File: config.mk
export PLATFORM = asap7
export DESIGN_NAME = multicycle_controller
export DESIGN_NICKNAME = d
export VERILOG_FILES = /design/src/rtl/multicycle_controller.sv
export SDC_FILE = /design/constraint.sdc
export NUM_CORES = 1
export LEC_CHECK = 0
export BUFFER_PORTS_ARGS = -buffer_cell BUFx2_ASAP7_75t_R
export CAP_MARGIN = 15
export CORE_MARGIN = 1
export CORE_UTILIZATION = 55
export CORNER = TC
export CTS_BUF_LIST = BUFx8_ASAP7_75t_R
export DETAILED_ROUTE_END_ITERATION = 10
export GPL_TIMING_DRIVEN = 0
export PLACE_DENSITY = 0.95
export SYNTH_ARGS = -nofsm -noshare
export SYNTH_HDL_FRONTEND = slang
export SYNTH_SLANG_ARGS = --single-unit
export TNS_END_PERCENT = 100
File: constraint.sdc
# times in ps, capacitances in fF
create_clock -name clk -period 890 [get_ports clk]
set_clock_uncertainty 5 [all_clocks]
set_input_delay 133.5 -clock clk [delete_from_list [all_inputs] [get_ports clk]]
set_output_delay 133.5 -clock clk [all_outputs]
set_load 5 [all_outputs]
File: src/rtl/multicycle_controller.sv
// Multicycle RISC-V style control unit: a three-process FSM that sequences fetch, decode,
// execute, memory and writeback steps, with a bounded wait on mem_ready that traps on timeout.
module multicycle_controller #(
  parameter int MEM_TIMEOUT = 15
) (
  input  logic        clk,
  input  logic        rst,
  input  logic [31:0] inst,
  input  logic        Zero,
  input  logic        mem_ready,
  output logic        mem_req,
  output logic        AdrSrc,
  output logic        IRWrite,
  output logic        PCWrite,
  output logic        RegWrite,
  output logic        MemWrite,
  output logic [1:0]  ALUSrcA,
  output logic [1:0]  ALUSrcB,
  output logic [1:0]  ResultSrc,
  output logic [2:0]  ImmSrc,
  output logic [3:0]  ALUControl,
  output logic        retire,
  output logic        fault,
  output logic [3:0]  state
);

  // Immediate and ALU codes mirror the Ext_Imm* / ALU_* values of define.v.
  localparam logic [2:0] EXT_IMM_I = 3'd0, EXT_IMM_S = 3'd1, EXT_IMM_B = 3'd2,
                         EXT_IMM_U = 3'd3, EXT_IMM_J = 3'd4;
  localparam logic [3:0] ALU_ADD = 4'd0, ALU_SUB = 4'd1, ALU_SHIFTL = 4'd2,
                         ALU_LESS_THAN_SIGNED = 4'd3, ALU_LESS_THAN = 4'd4, ALU_XOR = 4'd5,
                         ALU_SHIFTR = 4'd6, ALU_SHIFTR_ARITH = 4'd7, ALU_OR = 4'd8,
                         ALU_AND = 4'd9, ALU_NONE = 4'd15;
  localparam logic [6:0] OP_LOAD = 7'b0000011, OP_STORE = 7'b0100011, OP_RTYPE = 7'b0110011,
                         OP_ITYPE = 7'b0010011, OP_BRANCH = 7'b1100011, OP_JAL = 7'b1101111,
                         OP_LUI = 7'b0110111;

  typedef enum logic [3:0] {
    S_FETCH = 4'd0, S_DECODE = 4'd1, S_MEMADR = 4'd2, S_MEMREAD = 4'd3, S_MEMWB = 4'd4,
    S_MEMWRITE = 4'd5, S_EXECR = 4'd6, S_EXECI = 4'd7, S_ALUWB = 4'd8, S_BRANCH = 4'd9,
    S_JAL = 4'd10, S_LUI = 4'd11, S_TRAP = 4'd15
  } state_e;

  localparam int              CW     = (MEM_TIMEOUT > 0) ? $clog2(MEM_TIMEOUT + 1) : 1;
  localparam logic [CW-1:0]   TMO    = CW'(MEM_TIMEOUT);
  localparam logic            TMO_EN = (MEM_TIMEOUT > 0);

  state_e          state_q, state_d;
  logic [CW-1:0]   wait_q, wait_d;
  logic [6:0]      opcode_s;
  logic [2:0]      funct3_s;
  logic            timeout_s;
  logic            unused_s;

  assign opcode_s  = inst[6:0];
  assign funct3_s  = inst[14:12];
  assign timeout_s = TMO_EN && (wait_q == TMO);
  assign unused_s  = ^{inst[31], inst[29:15], inst[11:7]};
  assign state     = state_q;

  function automatic logic [3:0] alu_dec(input logic [2:0] f3, input logic b30, input logic is_r);
    case (f3)
      3'b000:  alu_dec = (is_r && b30) ? ALU_SUB : ALU_ADD;
      3'b001:  alu_dec = ALU_SHIFTL;
      3'b010:  alu_dec = ALU_LESS_THAN_SIGNED;
      3'b011:  alu_dec = ALU_LESS_THAN;
      3'b100:  alu_dec = ALU_XOR;
      3'b101:  alu_dec = b30 ? ALU_SHIFTR_ARITH : ALU_SHIFTR;
      3'b110:  alu_dec = ALU_OR;
      3'b111:  alu_dec = ALU_AND;
      default: alu_dec = ALU_ADD;
    endcase
  endfunction

  // State and wait-counter registers
  always_ff @(posedge clk or posedge rst) begin
    if (rst) begin
      state_q <= S_FETCH;
      wait_q  <= '0;
    end else begin
      state_q <= state_d;
      wait_q  <= wait_d;
    end
  end

  // Next-state logic; mem_ready beats a timeout landing in the same cycle
  always_comb begin
    state_d = state_q;
    case (state_q)
      S_FETCH: begin
        if (mem_ready)      state_d = S_DECODE;
        else if (timeout_s) state_d = S_TRAP;
        else                state_d = S_FETCH;
      end
      S_DECODE: begin
        case (opcode_s)
          OP_LOAD, OP_STORE: state_d = S_MEMADR;
          OP_RTYPE:          state_d = S_EXECR;
          OP_ITYPE:          state_d = S_EXECI;
          OP_BRANCH:         state_d = S_BRANCH;
          OP_JAL:            state_d = S_JAL;
          OP_LUI:            state_d = S_LUI;
          default:           state_d = S_FETCH;
        endcase
      end
      S_MEMADR:   state_d = (opcode_s == OP_STORE) ? S_MEMWRITE : S_MEMREAD;
      S_MEMREAD: begin
        if (mem_ready)      state_d = S_MEMWB;
        else if (timeout_s) state_d = S_TRAP;
        else                state_d = S_MEMREAD;
      end
      S_MEMWRITE: begin
        if (mem_ready)      state_d = S_FETCH;
        else if (timeout_s) state_d = S_TRAP;
        else                state_d = S_MEMWRITE;
      end
      S_MEMWB, S_ALUWB, S_BRANCH, S_LUI: state_d = S_FETCH;
      S_EXECR, S_EXECI, S_JAL:           state_d = S_ALUWB;
      S_TRAP:                            state_d = S_TRAP;
      default:                           state_d = S_FETCH;
    endcase
  end

  // Wait counter: restarts on every state change, saturates at the timeout value
  always_comb begin
    wait_d = wait_q;
    if (state_d != state_q) begin
      wait_d = '0;
    end else if (mem_req && !mem_ready && TMO_EN && (wait_q != TMO)) begin
      wait_d = wait_q + CW'(1);
    end else begin
      wait_d = wait_q;
    end
  end

  // Output decode per state
  always_comb begin
    mem_req    = 1'b0;
    AdrSrc     = 1'b0;
    IRWrite    = 1'b0;
    PCWrite    = 1'b0;
    RegWrite   = 1'b0;
    MemWrite   = 1'b0;
    ALUSrcA    = 2'b00;
    ALUSrcB    = 2'b00;
    ResultSrc  = 2'b00;
    ImmSrc     = EXT_IMM_I;
    ALUControl = ALU_ADD;
    retire     = 1'b0;
    fault      = 1'b0;
    case (state_q)
      S_FETCH: begin
        if (rst) begin
          mem_req = 1'b0;
        end else begin
          mem_req = 1'b1;
          if (mem_ready) begin
            IRWrite   = 1'b1;
            PCWrite   = 1'b1;
            ALUSrcB   = 2'b10;
            ResultSrc = 2'b10;
          end else begin
            IRWrite   = 1'b0;
          end
        end
      end
      S_DECODE: begin
        ALUSrcA = 2'b01;
        ALUSrcB = 2'b01;
        ImmSrc  = (opcode_s == OP_JAL) ? EXT_IMM_J : EXT_IMM_B;
      end
      S_MEMADR: begin
        ALUSrcA = 2'b10;
        ALUSrcB = 2'b01;
        ImmSrc  = (opcode_s == OP_STORE) ? EXT_IMM_S : EXT_IMM_I;
      end
      S_MEMREAD: begin
        mem_req = 1'b1;
        AdrSrc  = 1'b1;
      end
      S_MEMWB: begin
        RegWrite  = 1'b1;
        ResultSrc = 2'b01;
        retire    = 1'b1;
      end
      S_MEMWRITE: begin
        mem_req  = 1'b1;
        AdrSrc   = 1'b1;
        MemWrite = 1'b1;
        retire   = mem_ready;
      end
      S_EXECR: begin
        ALUSrcA    = 2'b10;
        ALUSrcB    = 2'b00;
        ALUControl = alu_dec(funct3_s, inst[30], 1'b1);
      end
      S_EXECI: begin
        ALUSrcA    = 2'b10;
        ALUSrcB    = 2'b01;
        ALUControl = alu_dec(funct3_s, inst[30], 1'b0);
      end
      S_ALUWB: begin
        RegWrite = 1'b1;
        retire   = 1'b1;
      end
      S_BRANCH: begin
        ALUSrcA    = 2'b10;
        ALUSrcB    = 2'b00;
        ALUControl = ALU_XOR;
        retire     = 1'b1;
        case (funct3_s)
          3'b000:  PCWrite = Zero;
          3'b001:  PCWrite = ~Zero;
          default: PCWrite = 1'b0;
        endcase
      end
      S_JAL: begin
        ALUSrcA = 2'b01;
        ALUSrcB = 2'b10;
        PCWrite = 1'b1;
      end
      S_LUI: begin
        ImmSrc     = EXT_IMM_U;
        ResultSrc  = 2'b11;
        RegWrite   = 1'b1;
        ALUControl = ALU_NONE;
        retire     = 1'b1;
      end
      S_TRAP:  fault = 1'b1;
      default: fault = 1'b0;
    endcase
  end

endmodule

Word level (Yosys, flattened, before mapping)
Cells that the tools add are included.

word-level totals
  output and inout port bits = 25
  input port bits = 36
  register bits after elaboration = 8
  logic and storage cells = 83

operators by class
  equal/unequal tests = 29
  mux-type cells = 36
  reduce and logical (&&, ||, !) cells = 14
  bitwise operators = 1
  $add $sub $neg = 1

operators by type and width
  kind                 number
  $pmux 4 s8           2
  $mux 4               8
  $pmux 4 s7           1
  $eq 4x4->1 const B   6
  $pmux 4 s6           1
  $eq 7x6->1 const B   3
  $eq 4x3->1 const B   4
  $pmux 4 s4           1
  $eq 7x7->1 const B   2
  $eq 3x3->1 const B   4
  $pmux 2 s3           2
  $mux 1               11
  $pmux 3 s3           1
  $reduce_or 3->1      3
  $eq 4x2->1 const B   2
  $reduce_or 4->1      2
  $eq 7x2->1 const B   1
  $eq 7x5->1 const B   1
  $eq 3x2->1 const B   2
  $mux 3               2
  $pmux 1 s2           3
  $reduce_or 2->1      3
  $add 4x1->4 const B  1
  $eq 4x1->1 const B   1
  12 further kinds     14

Logic depth before layout (Yosys ltp)
Gate-level depths: netlist of the first run.

  depth after elaboration = 7
  mapped depth = 8
  depth with buffers taken out = 6

Least setup slack after synthesis of the first run
Ideal clock, no wire load.

  kind = input to output
  start = input rst
  end = output PCWrite
  cell stages on the path = 4
  path slack = 436.0 ps
  data arrival time = 315.5 ps
  required time = 751.5 ps
  path through = INVx1 > AND4x1 > AO21x1 > AO21x1

on the way
  longest elaborated chain between the ends = 2

ends and longest elaborated chain
  what         line  RTL
  from (decl)  7     input logic rst,
  $mux 1       153   if (rst) begin
  $pmux 1 s3   151   case (state_q)
  to (decl)    14    output logic PCWrite,

Every way passes these cells.

Worst setup path in the final report of the first run
  start = input inst[3]
  end = output ImmSrc[0]

on the way
  longest elaborated chain between the ends = 3

ends and longest elaborated chain
  what         line  RTL
  from (decl)  8     input logic [31:0] inst,
  $eq 7x6->1   175   ImmSrc = (opcode_s == OP_STORE) ? EXT_IMM_S : EXT_IMM_I;
  $mux 1       175
  $pmux 3 s3   151
  to (decl)    20    output logic [2:0] ImmSrc,

Every way passes these cells.

==> impl_results.md, run 1 <==
- Run status: complete, no violations
- Flop pwr share: 0.131
- Yosys Warn Count: 1
- Clock power share: 0.168
- Number of cells produced by synthesis: 174
- Top-Level Pins: 61
- Ant. Diodes: 0
- Setup TNS Final: 0 ps
- Worst Tran Pin Value: 80.7 ps
- Syn avg cell area: 0.109 um2
- Seq/Total Area, Yosys: 0.160
- Clock root cell: BUFx8
- Final Util: 0.723
- # resized after CTS: 0
- Core area: 33.1 um2
- Top-area cell type share of the netlist area: 0.160
- Setup Viol. Count Final: 0
- Unique masters post-synth: 34
- Clock Tree Buf Depth: 2
- Pwr Density: 3770 mW/mm2
- Synth-to-Final Area Change: 25.8%
- Routed Antenna Nets: 0
- Post-synth top cells: 18 x AND3x1, 15 x AO21x1, 15 x INVx1
- Minimum clock period: 452 ps
- Final Hold Fails: 0
- Vias per cell: 7.03
- Drt drc: 0
- Setup bufs post-CTS: 0
- Synth area leader: DFFASRHQNx1
- FF+latch count, synth: 8
- Max Cap Viol: 0
- Most frequent cell after synthesis: AND3x1
- Psw: 0.0426 mW
- GRT Overall Usage: 0.0893
- Worst path arrival time: 314 ps
- Die Y-Extent: 7.88 um
- WL final: 432 um
- Fillcell total: 182
- Comb power frac: 0.701
- Multi-input logic area: 14.1 um2
- Layout cell share with drive strength beyond 1: 0.430
- Worst-Skew Late Latency: 42 ps
- Final Max Tran Viols: 0
- Pre-antenna DRT Iters: 2
- Port Buf Inserts: 39
- Worst min path class: reg -> reg
- Primary FF master, synth: DFFASRHQNx1
- Design internal power: 0.0475 mW
- Crit Path Category: in -> out
- Cts bufs inserted: 3
- Clock slew at reported path FFs: 10 ps
- Largest net degree at the start of global routing: 11
- Starting density of the core: 0.575
- Hold Buf Count CTS: 0
- Number of DRC markers after the initial detailed-route iteration: 71
- Final #Nets: 261
- CTS tree: done
- Clock sink count: 8
- P_leak: 22.6 nW
- Worst slew margin: 0.748
- Number of global-route vias before repair: 1749
- Htree depth: 1
- Sw Share: 0.473
- RSZ-0062 raised after global routing: no
- Die area: 62.0 um2
- Largest cells by area after synthesis: DFFASRHQNx1 16%, AND3x1 8.3%, AO21x1 6.9%
- HPWL after DPL: 353 um
- Die X: 7.88 um
- Mapped Area: 19.0 um2
- Row cnt: 21
- Global route overflow: 0
- Fmax: 2210 MHz
- Ys async rst share: 1.00
- Worst path required time: 752 ps
- Final Cycle Share: 0.508
- GPL Wtd Cong: 0.546
- DR vias: 1863
- Peak supply drop: 0.00230 V
- Critical Path Source Type: input port
- CP Capture Type: output pin
- Routed wire per std cell: 1.63 um
- Register Area: 3.03 um2
- Crit Path Max Fanout: 6
- First-pass GRT wire length: 727 um
## placed cells by master, fill, tap and decap left out, types with 2 or more instances in the layout
| master | n |
|---|---|
| BUFx2 | 44 |
| AND3x1 | 18 |
| INVx1 | 15 |
| AO21x1 | 15 |
| AND4x1 | 12 |
| OR3x1 | 10 |
| NAND2x1 | 10 |
| NOR2x1 | 8 |
| DFFASRHQNx1 | 8 |
| TIEHIx1 | 8 |
| OR2x2 | 7 |
| OA211x2 | 7 |
| OA21x2 | 6 |
| AND2x2 | 6 |
| OAI21x1 | 6 |
| AO32x1 | 4 |
| XOR2x2 | 4 |
| OR4x1 | 4 |
| AND3x2 | 4 |
| INVx2 | 3 |
| BUFx6f | 3 |
| OR5x1 | 3 |
| XNOR2x2 | 3 |
| BUFx8 | 3 |
| BUFx3 | 2 |
## sequential cells by signal (all words and copies together) (netlist names)
signal,cells
state,4
wait_q,4
## per-layer routing
| layer | track usage | wire, um | up-vias |
|---|---|---|---|
| M5 | 0.0187 | 23 | 0 |
| M7 | 0 | 0 | - |
| M3 | 0.201 | 220 | 162 |
| M6 | 0 | 0 | 0 |
| M1 | - | - | 726 |
| M4 | 0.0299 | 58 | 29 |
| M2 | 0.182 | 130 | 946 |
## path summary, 6_finish.rpt
path	startpoint	end	slack, ps	depth (start not counted)
worst min register to register	wait_q[3]$_DFFE_PP0P_	wait_q[3]$_DFFE_PP0P_	81	2
worst max register to register	state[1]$_DFF_PP0_	wait_q[1]$_DFFE_PP0P_	563	6
max in group asynchronous	rst	state[3]$_DFF_PP0_	758	2
worst min-delay path	wait_q[3]$_DFFE_PP0P_	wait_q[3]$_DFFE_PP0P_	81	2
min in group asynchronous	rst	wait_q[2]$_DFFE_PP0P_	104	2
worst max-delay path	inst[3]	ImmSrc[0]	438	6
## cell families after synthesis
family / synth area share
compound gates: 0.249
xor+xnor: 0.0591
buf+inv: 0.0952
flops: 0.160
other cells: 0.00230
simple gates: 0.434
## critical path: stages
cell     delay [ps]
BUFx2            24
OR2x2            27
OR5x1            51
OR3x1            37
OAI21x1          10
BUFx2            29
## through the flow
stage               hold WS, ps  setup WS [ps]  instance area (um2)  total power, mW  std cells
floorplan                  74.4            436                 19.3           0.0622        181
finish                     81.4            438                 23.9           0.0901        265
detailed placement         79.3            439                 23.4           0.0748        262
CTS                        80.1            438                 23.9           0.0900        265
global route               83.2            433                 23.9           0.0929        265
global placement           78.1            439                 23.4           0.0743        262
## power groups by stage
| stage | Combinational (mW) | Clock, mW | Sequential [mW] |
|---|---|---|---|
| after floorplan | 0.0507 | 0 | 0.0115 |
| after global placement | 0.0625 | 0 | 0.0118 |
| after detailed placement | 0.0629 | 0 | 0.0119 |
| after CTS | 0.0631 | 0.0152 | 0.0117 |
| after global routing | 0.0654 | 0.0156 | 0.0119 |
| final | 0.0631 | 0.0152 | 0.0118 |
## cell type report
class,instances,share of cell area
plain buffers,10,0.0409
clock buffers,3,0.0220
inverters,18,0.0348
multi-input cells,137,0.591
flip-flops and latches,8,0.127
well taps,42,0.0513
tie cells,8,0.0146
repair buffers,39,0.119
Power figures use the tool's default switching activity.
==> inputs of run 2 (changes only) <==
Settings changed: CORE_UTILIZATION 55 to 46, PLACE_DENSITY 0.95 to 0.87.
Clock period 890 ps to 410 ps, I/O delays scaled along.
==> run 2 against run 1 <==
Against the previous run: register-to-register slack got worse by 480 ps; largest cell class unchanged; non-clock buffer count unchanged; via count about the same; core utilization decreased by 12 points; hold slack got worse by 49 ps; final cell count increased by 1.5%; die area increased by 14%; power increased by 120%.
==> impl_results.md, run 2 (synthesis results as in run 1) <==
- R2r setup slk: 81 ps
- GPL Wtd Cong: 0.529
- Pwr Density: 8130 mW/mm2
- Final Max Tran Viols: 0
- Run status: complete, no violations
- Clock sink count: 8
- Worst-Skew Late Latency: 41 ps
- Most frequent cells in the layout: 44 x BUFx2, 18 x AND3x1, 15 x INVx1, 15 x AO21x1, 12 x AND4x1
- Htree depth: 1
- # resized after CTS: 0
- Crit Path Category: reg -> out
- Final Hold Fails: 0
- Port Buf Inserts: 39
- Peak supply drop: 0.00229 V
- DR vias: 1862
- Worst path arrival time: 314 ps
- Critical Path Source Type: flip-flop
- FF-to-FF End: wait_q[1]$_DFFE_PP0P_
- Die area: 71.0 um2
- Number of global-route vias before repair: 1724
- Fillcell total: 227
- Cts bufs inserted: 3
- GRT Overall Usage: 0.0784
- Core area: 39.6 um2
- Starting density of the core: 0.480
- Fmax: 2630 MHz
- Clock slew at reported path FFs: 10 ps
- Most common cell after layout, fill and taps aside: BUFx2
- Die Y-Extent: 8.43 um
- Cell repeated most along the worst path: BUFx2
- CP bufs+invs: 3
- Setup TNS Final: 0 ps
- HPWL after DPL: 351 um
- First-pass GRT wire length: 719 um
- Fin Hold WS: 32.3 ps
- Row cnt: 23
- CP startpoint: state[1]$_DFF_PP0_
- Critical path's slowest cell: DFFASRHQNx1
- Critical path cell sequence: BUFx2, BUFx2, OA211x2, AO22x1, BUFx2
- WL final: 436 um
- Number of DRC markers after the initial detailed-route iteration: 32
- Crit Path Max Fanout: 10
- Vias per cell: 6.92
- Max incr delay on CP: 81 ps
- Ant. Diodes: 0
- Reg2reg start: state[1]$_DFF_PP0_
- Pre-antenna DRT Iters: 4
- Synth-to-Final Area Change: 26.4%
- Worst slew margin: 0.751
- Setup Viol. Count Final: 0
- Critical path's top delay family: buffers and inverters
- Routed Antenna Nets: 0
- Setup bufs post-CTS: 0
- Max Cap Viol: 0
- CTS tree: done
- Drt drc: 0
- Hold Buf Count CTS: 0
- CP Capture Type: output pin
- Top-Level Pins: 61
- Final #Nets: 261
- Reg2reg path depth: 6
- Clock Tree Buf Depth: 2
- Worst min path class: in -> async
- Worst Tran Pin Value: 79.6 ps
- Minimum clock period: 380 ps
- Global route overflow: 0
- Die X: 8.43 um
- Final Cycle Share: 0.927
- P_leak: 22.6 nW
- Layout cell share with drive strength beyond 1: 0.430
- Clock root cell: BUFx8
- Routed wire per std cell: 1.62 um
- Largest net degree at the start of global routing: 11
- RSZ-0062 raised after global routing: no
- Worst path required time: 344 ps
==> run 2: cell counts in the layout (fill, tap and decap cells not counted) <==
No cell type changed its count.
==> run 2: layout make-up <==
class                           instances  area (um2)  area share
Inverter                               18       0.831      0.0346
Buffer                                 10       0.977      0.0407
Tie cell                                8       0.350      0.0146
Timing Repair Buffer                   39        2.84       0.118
Tap cell                               46        1.34      0.0559
Clock buffer                            3       0.525      0.0219
Sequential cell                         8        3.03       0.126
Multi-Input combinational cell        137        14.1       0.588
==> run 2: stage by stage <==
step	power, mW	instance area, um2	cells	util	setup WS (ps)
3_3_place_gp	0.162	23.5	266	0.594	77.5
5_1_grt	0.203	24.0	269	0.607	20.9
6_report	0.195	24.0	269	0.607	29.8
3_5_place_dp	0.163	23.5	266	0.594	75.6
4_1_cts	0.195	24.0	269	0.607	31.3
2_1_floorplan	0.135	19.3	181	-	79.9
==> run 2: per-layer routing <==
| metal | routed length [um] | vias up | global-route usage |
|---|---|---|---|
| M7 | 0 | - | 0 |
| M6 | 0 | 0 | 0 |
| M5 | 33 | 0 | 0.0271 |
| M4 | 48 | 32 | 0.0228 |
| M3 | 216 | 145 | 0.174 |
| M2 | 138 | 959 | 0.156 |
| M1 | - | 726 | - |
==> run 2: where the power goes <==
group          switching (mW)  internal, mW
registers             0.00569        0.0201
clock network         0.00776        0.0247
logic                  0.0787        0.0582
==> run 2: how the worst max path moves through the flow <==
| stage | to | slack (ps) | cells after the start |
|---|---|---|---|
| 2_1_floorplan | PCWrite | 80 | 5 |
| 3_3_place_gp | retire | 77 | 5 |
| 3_5_place_dp | retire | 76 | 5 |
| 4_1_cts | retire | 31 | 5 |
| 5_1_grt | ALUSrcB[0] | 21 | 6 |
| 6_report | retire | 30 | 5 |
==> inputs of run 3 (changes only) <==
Settings changed: CORE_ASPECT_RATIO set to 1.2.
==> run 3 against run 2 <==
Against the previous run: sequential cell count did not move; combinational power barely moved; critical path type unchanged; hold slack improved by 0.45 ps.
==> impl_results.md, run 3 (synthesis results as in run 1) <==
- Run status: complete, no violations
- Routed Antenna Nets: 0
- GRT Max-Usage Layer: M3
- Routed wire per std cell: 1.63 um
- Drt drc: 0
- Setup bufs post-CTS: 0
- Die area: 71.1 um2
- Design Area, Final: 24.1 um2
- Setup TNS Final: 0 ps
- Final #Nets: 261
- Core area: 39.4 um2
- Max Cap Viol: 0
- Die X: 7.87 um
- Most common cell after layout, fill and taps aside: BUFx2
- Worst-Skew Late Latency: 41 ps
- CTS tree: done
- Worst Tran Pin Value: 79.9 ps
- Most frequent cells in the layout: 44 x BUFx2, 18 x AND3x1, 15 x INVx1, 15 x AO21x1, 12 x AND4x1
- Pre-antenna DRT Iters: 3
- Final Max Tran Viols: 0
- CP startpoint: state[1]$_DFF_PP0_
- WL final: 444 um
- Critical Path Source Type: flip-flop
- Vias per cell: 6.84
- Number of DRC markers after the initial detailed-route iteration: 50
- Clock slew at reported path FFs: 10 ps
- Worst path arrival time: 312 ps
- Worst min path class: in -> async
- Global route overflow: 0
- Fmax: 2640 MHz
- GRT M4 Usage: 0.0218
- Crit Path Category: reg -> out
- FF-to-FF End: wait_q[1]$_DFFE_PP0P_
- Die Y-Extent: 9.04 um
- Synth-to-Final Area Change: 27.0%
- Clock root cell: BUFx8
- HPWL after DPL: 363 um
- Reg2reg path depth: 6
- Cts bufs inserted: 3
- Crit Path Max Fanout: 10
- # resized after CTS: 0
- CP Capture Type: output pin
- GPL Wtd Cong: 0.534
- Clock sink count: 8
- Max incr delay on CP: 79 ps
- Wire length on M3: 232 um
- Fillcell total: 220
- Placed cell area: 23.6 um2
- Critical Path Sink: ALUSrcB[0]
- Layout cell share with drive strength beyond 1: 0.430
- Starting density of the core: 0.483
- Reg2reg start: state[1]$_DFF_PP0_
- M3 Use GR: 0.176
- Pwr Density: 8100 mW/mm2
- Port Buf Inserts: 39
- M2 wire length: 144 um
- Minimum clock period: 378 ps
- Ant. Diodes: 0
- Largest net degree at the start of global routing: 11
- Final Cycle Share: 0.923
- Top-Level Pins: 61
- Worst path required time: 344 ps
- Final Hold Fails: 0
- Critical path's slowest cell: DFFASRHQNx1
- Htree depth: 1
- Row cnt: 25
- Setup Viol. Count Final: 0
- GRT Overall Usage: 0.0777
- R2r setup slk: 82 ps
- Cell repeated most along the worst path: BUFx2
- Critical path cell sequence: BUFx2, BUFx2, XOR2x2, NAND2x1, AOI21x1, BUFx2
- DR vias: 1866
- First-pass GRT wire length: 722 um
- Worst slew margin: 0.750
- Peak supply drop: 0.00391 V
- GR Util M2: 0.153
- RSZ-0062 raised after global routing: no
- Number of global-route vias before repair: 1697
- Hold Buf Count CTS: 0
- P_leak: 22.6 nW
- WL M4: 43 um
- Clock Tree Buf Depth: 2
==> run 3: critical path, delay by kind of cell (launching register included) <==
family	cells	cell delay, ps
AO/OA/AOI/OAI	1	13
AND/OR/NAND/NOR	1	12
buffers and inverters	3	118
flip-flops	1	79
XOR/XNOR	1	45
==> run 3: where the power goes <==
group / switching [mW] / leakage, nW / total (mW) / internal (mW)
logic: 0.0794 / 20.7 / 0.138 / 0.0583
registers: 0.00549 / 1.17 / 0.0256 / 0.0201
clock network: 0.00756 / 0.716 / 0.0322 / 0.0246
==> run 3: cell type report <==
cell class | count | area, um2 | share of cell area
Sequential cell | 8 | 3.03 | 0.126
Multi-Input combinational cell | 137 | 14.1 | 0.585
Clock buffer | 3 | 0.525 | 0.0218
Buffer | 10 | 0.977 | 0.0405
Tap cell | 50 | 1.46 | 0.0604
Tie cell | 8 | 0.350 | 0.0145
Inverter | 18 | 0.831 | 0.0344
Timing Repair Buffer | 39 | 2.84 | 0.118
==> run 3: metal layers <==
metal | vias up | share of wire
M1 | 726 | -
M2 | 978 | 0.32
M3 | 132 | 0.52
M4 | 30 | 0.097
M5 | 0 | 0.052
M6 | 0 | 0
M7 | - | 0
==> run 3: worst min path at each step <==
| stage | start | to | slack, ps |
|---|---|---|---|
| floorplan | rst | state[0]$_DFF_PP0_ | 55 |
| global placement | rst | wait_q[2]$_DFFE_PP0P_ | 76 |
| detailed placement | rst | wait_q[2]$_DFFE_PP0P_ | 76 |
| CTS | rst | wait_q[2]$_DFFE_PP0P_ | 33 |
| global route | rst | wait_q[3]$_DFFE_PP0P_ | 36 |
| finish | rst | wait_q[2]$_DFFE_PP0P_ | 33 |
==> run 3: per-stage QoR <==
step / setup WS (ps) / cells / power, mW / util / hold slack [ps]
2_1_floorplan: 79.9 / 181 / 0.135 / - / 54.8
3_3_place_gp: 79.6 / 270 / 0.162 / 0.600 / 75.7
3_5_place_dp: 78.7 / 270 / 0.163 / 0.600 / 75.7
4_1_cts: 34.3 / 273 / 0.196 / 0.613 / 32.9
5_1_grt: 24.6 / 273 / 0.202 / 0.613 / 35.6
6_report: 31.7 / 273 / 0.195 / 0.613 / 32.7
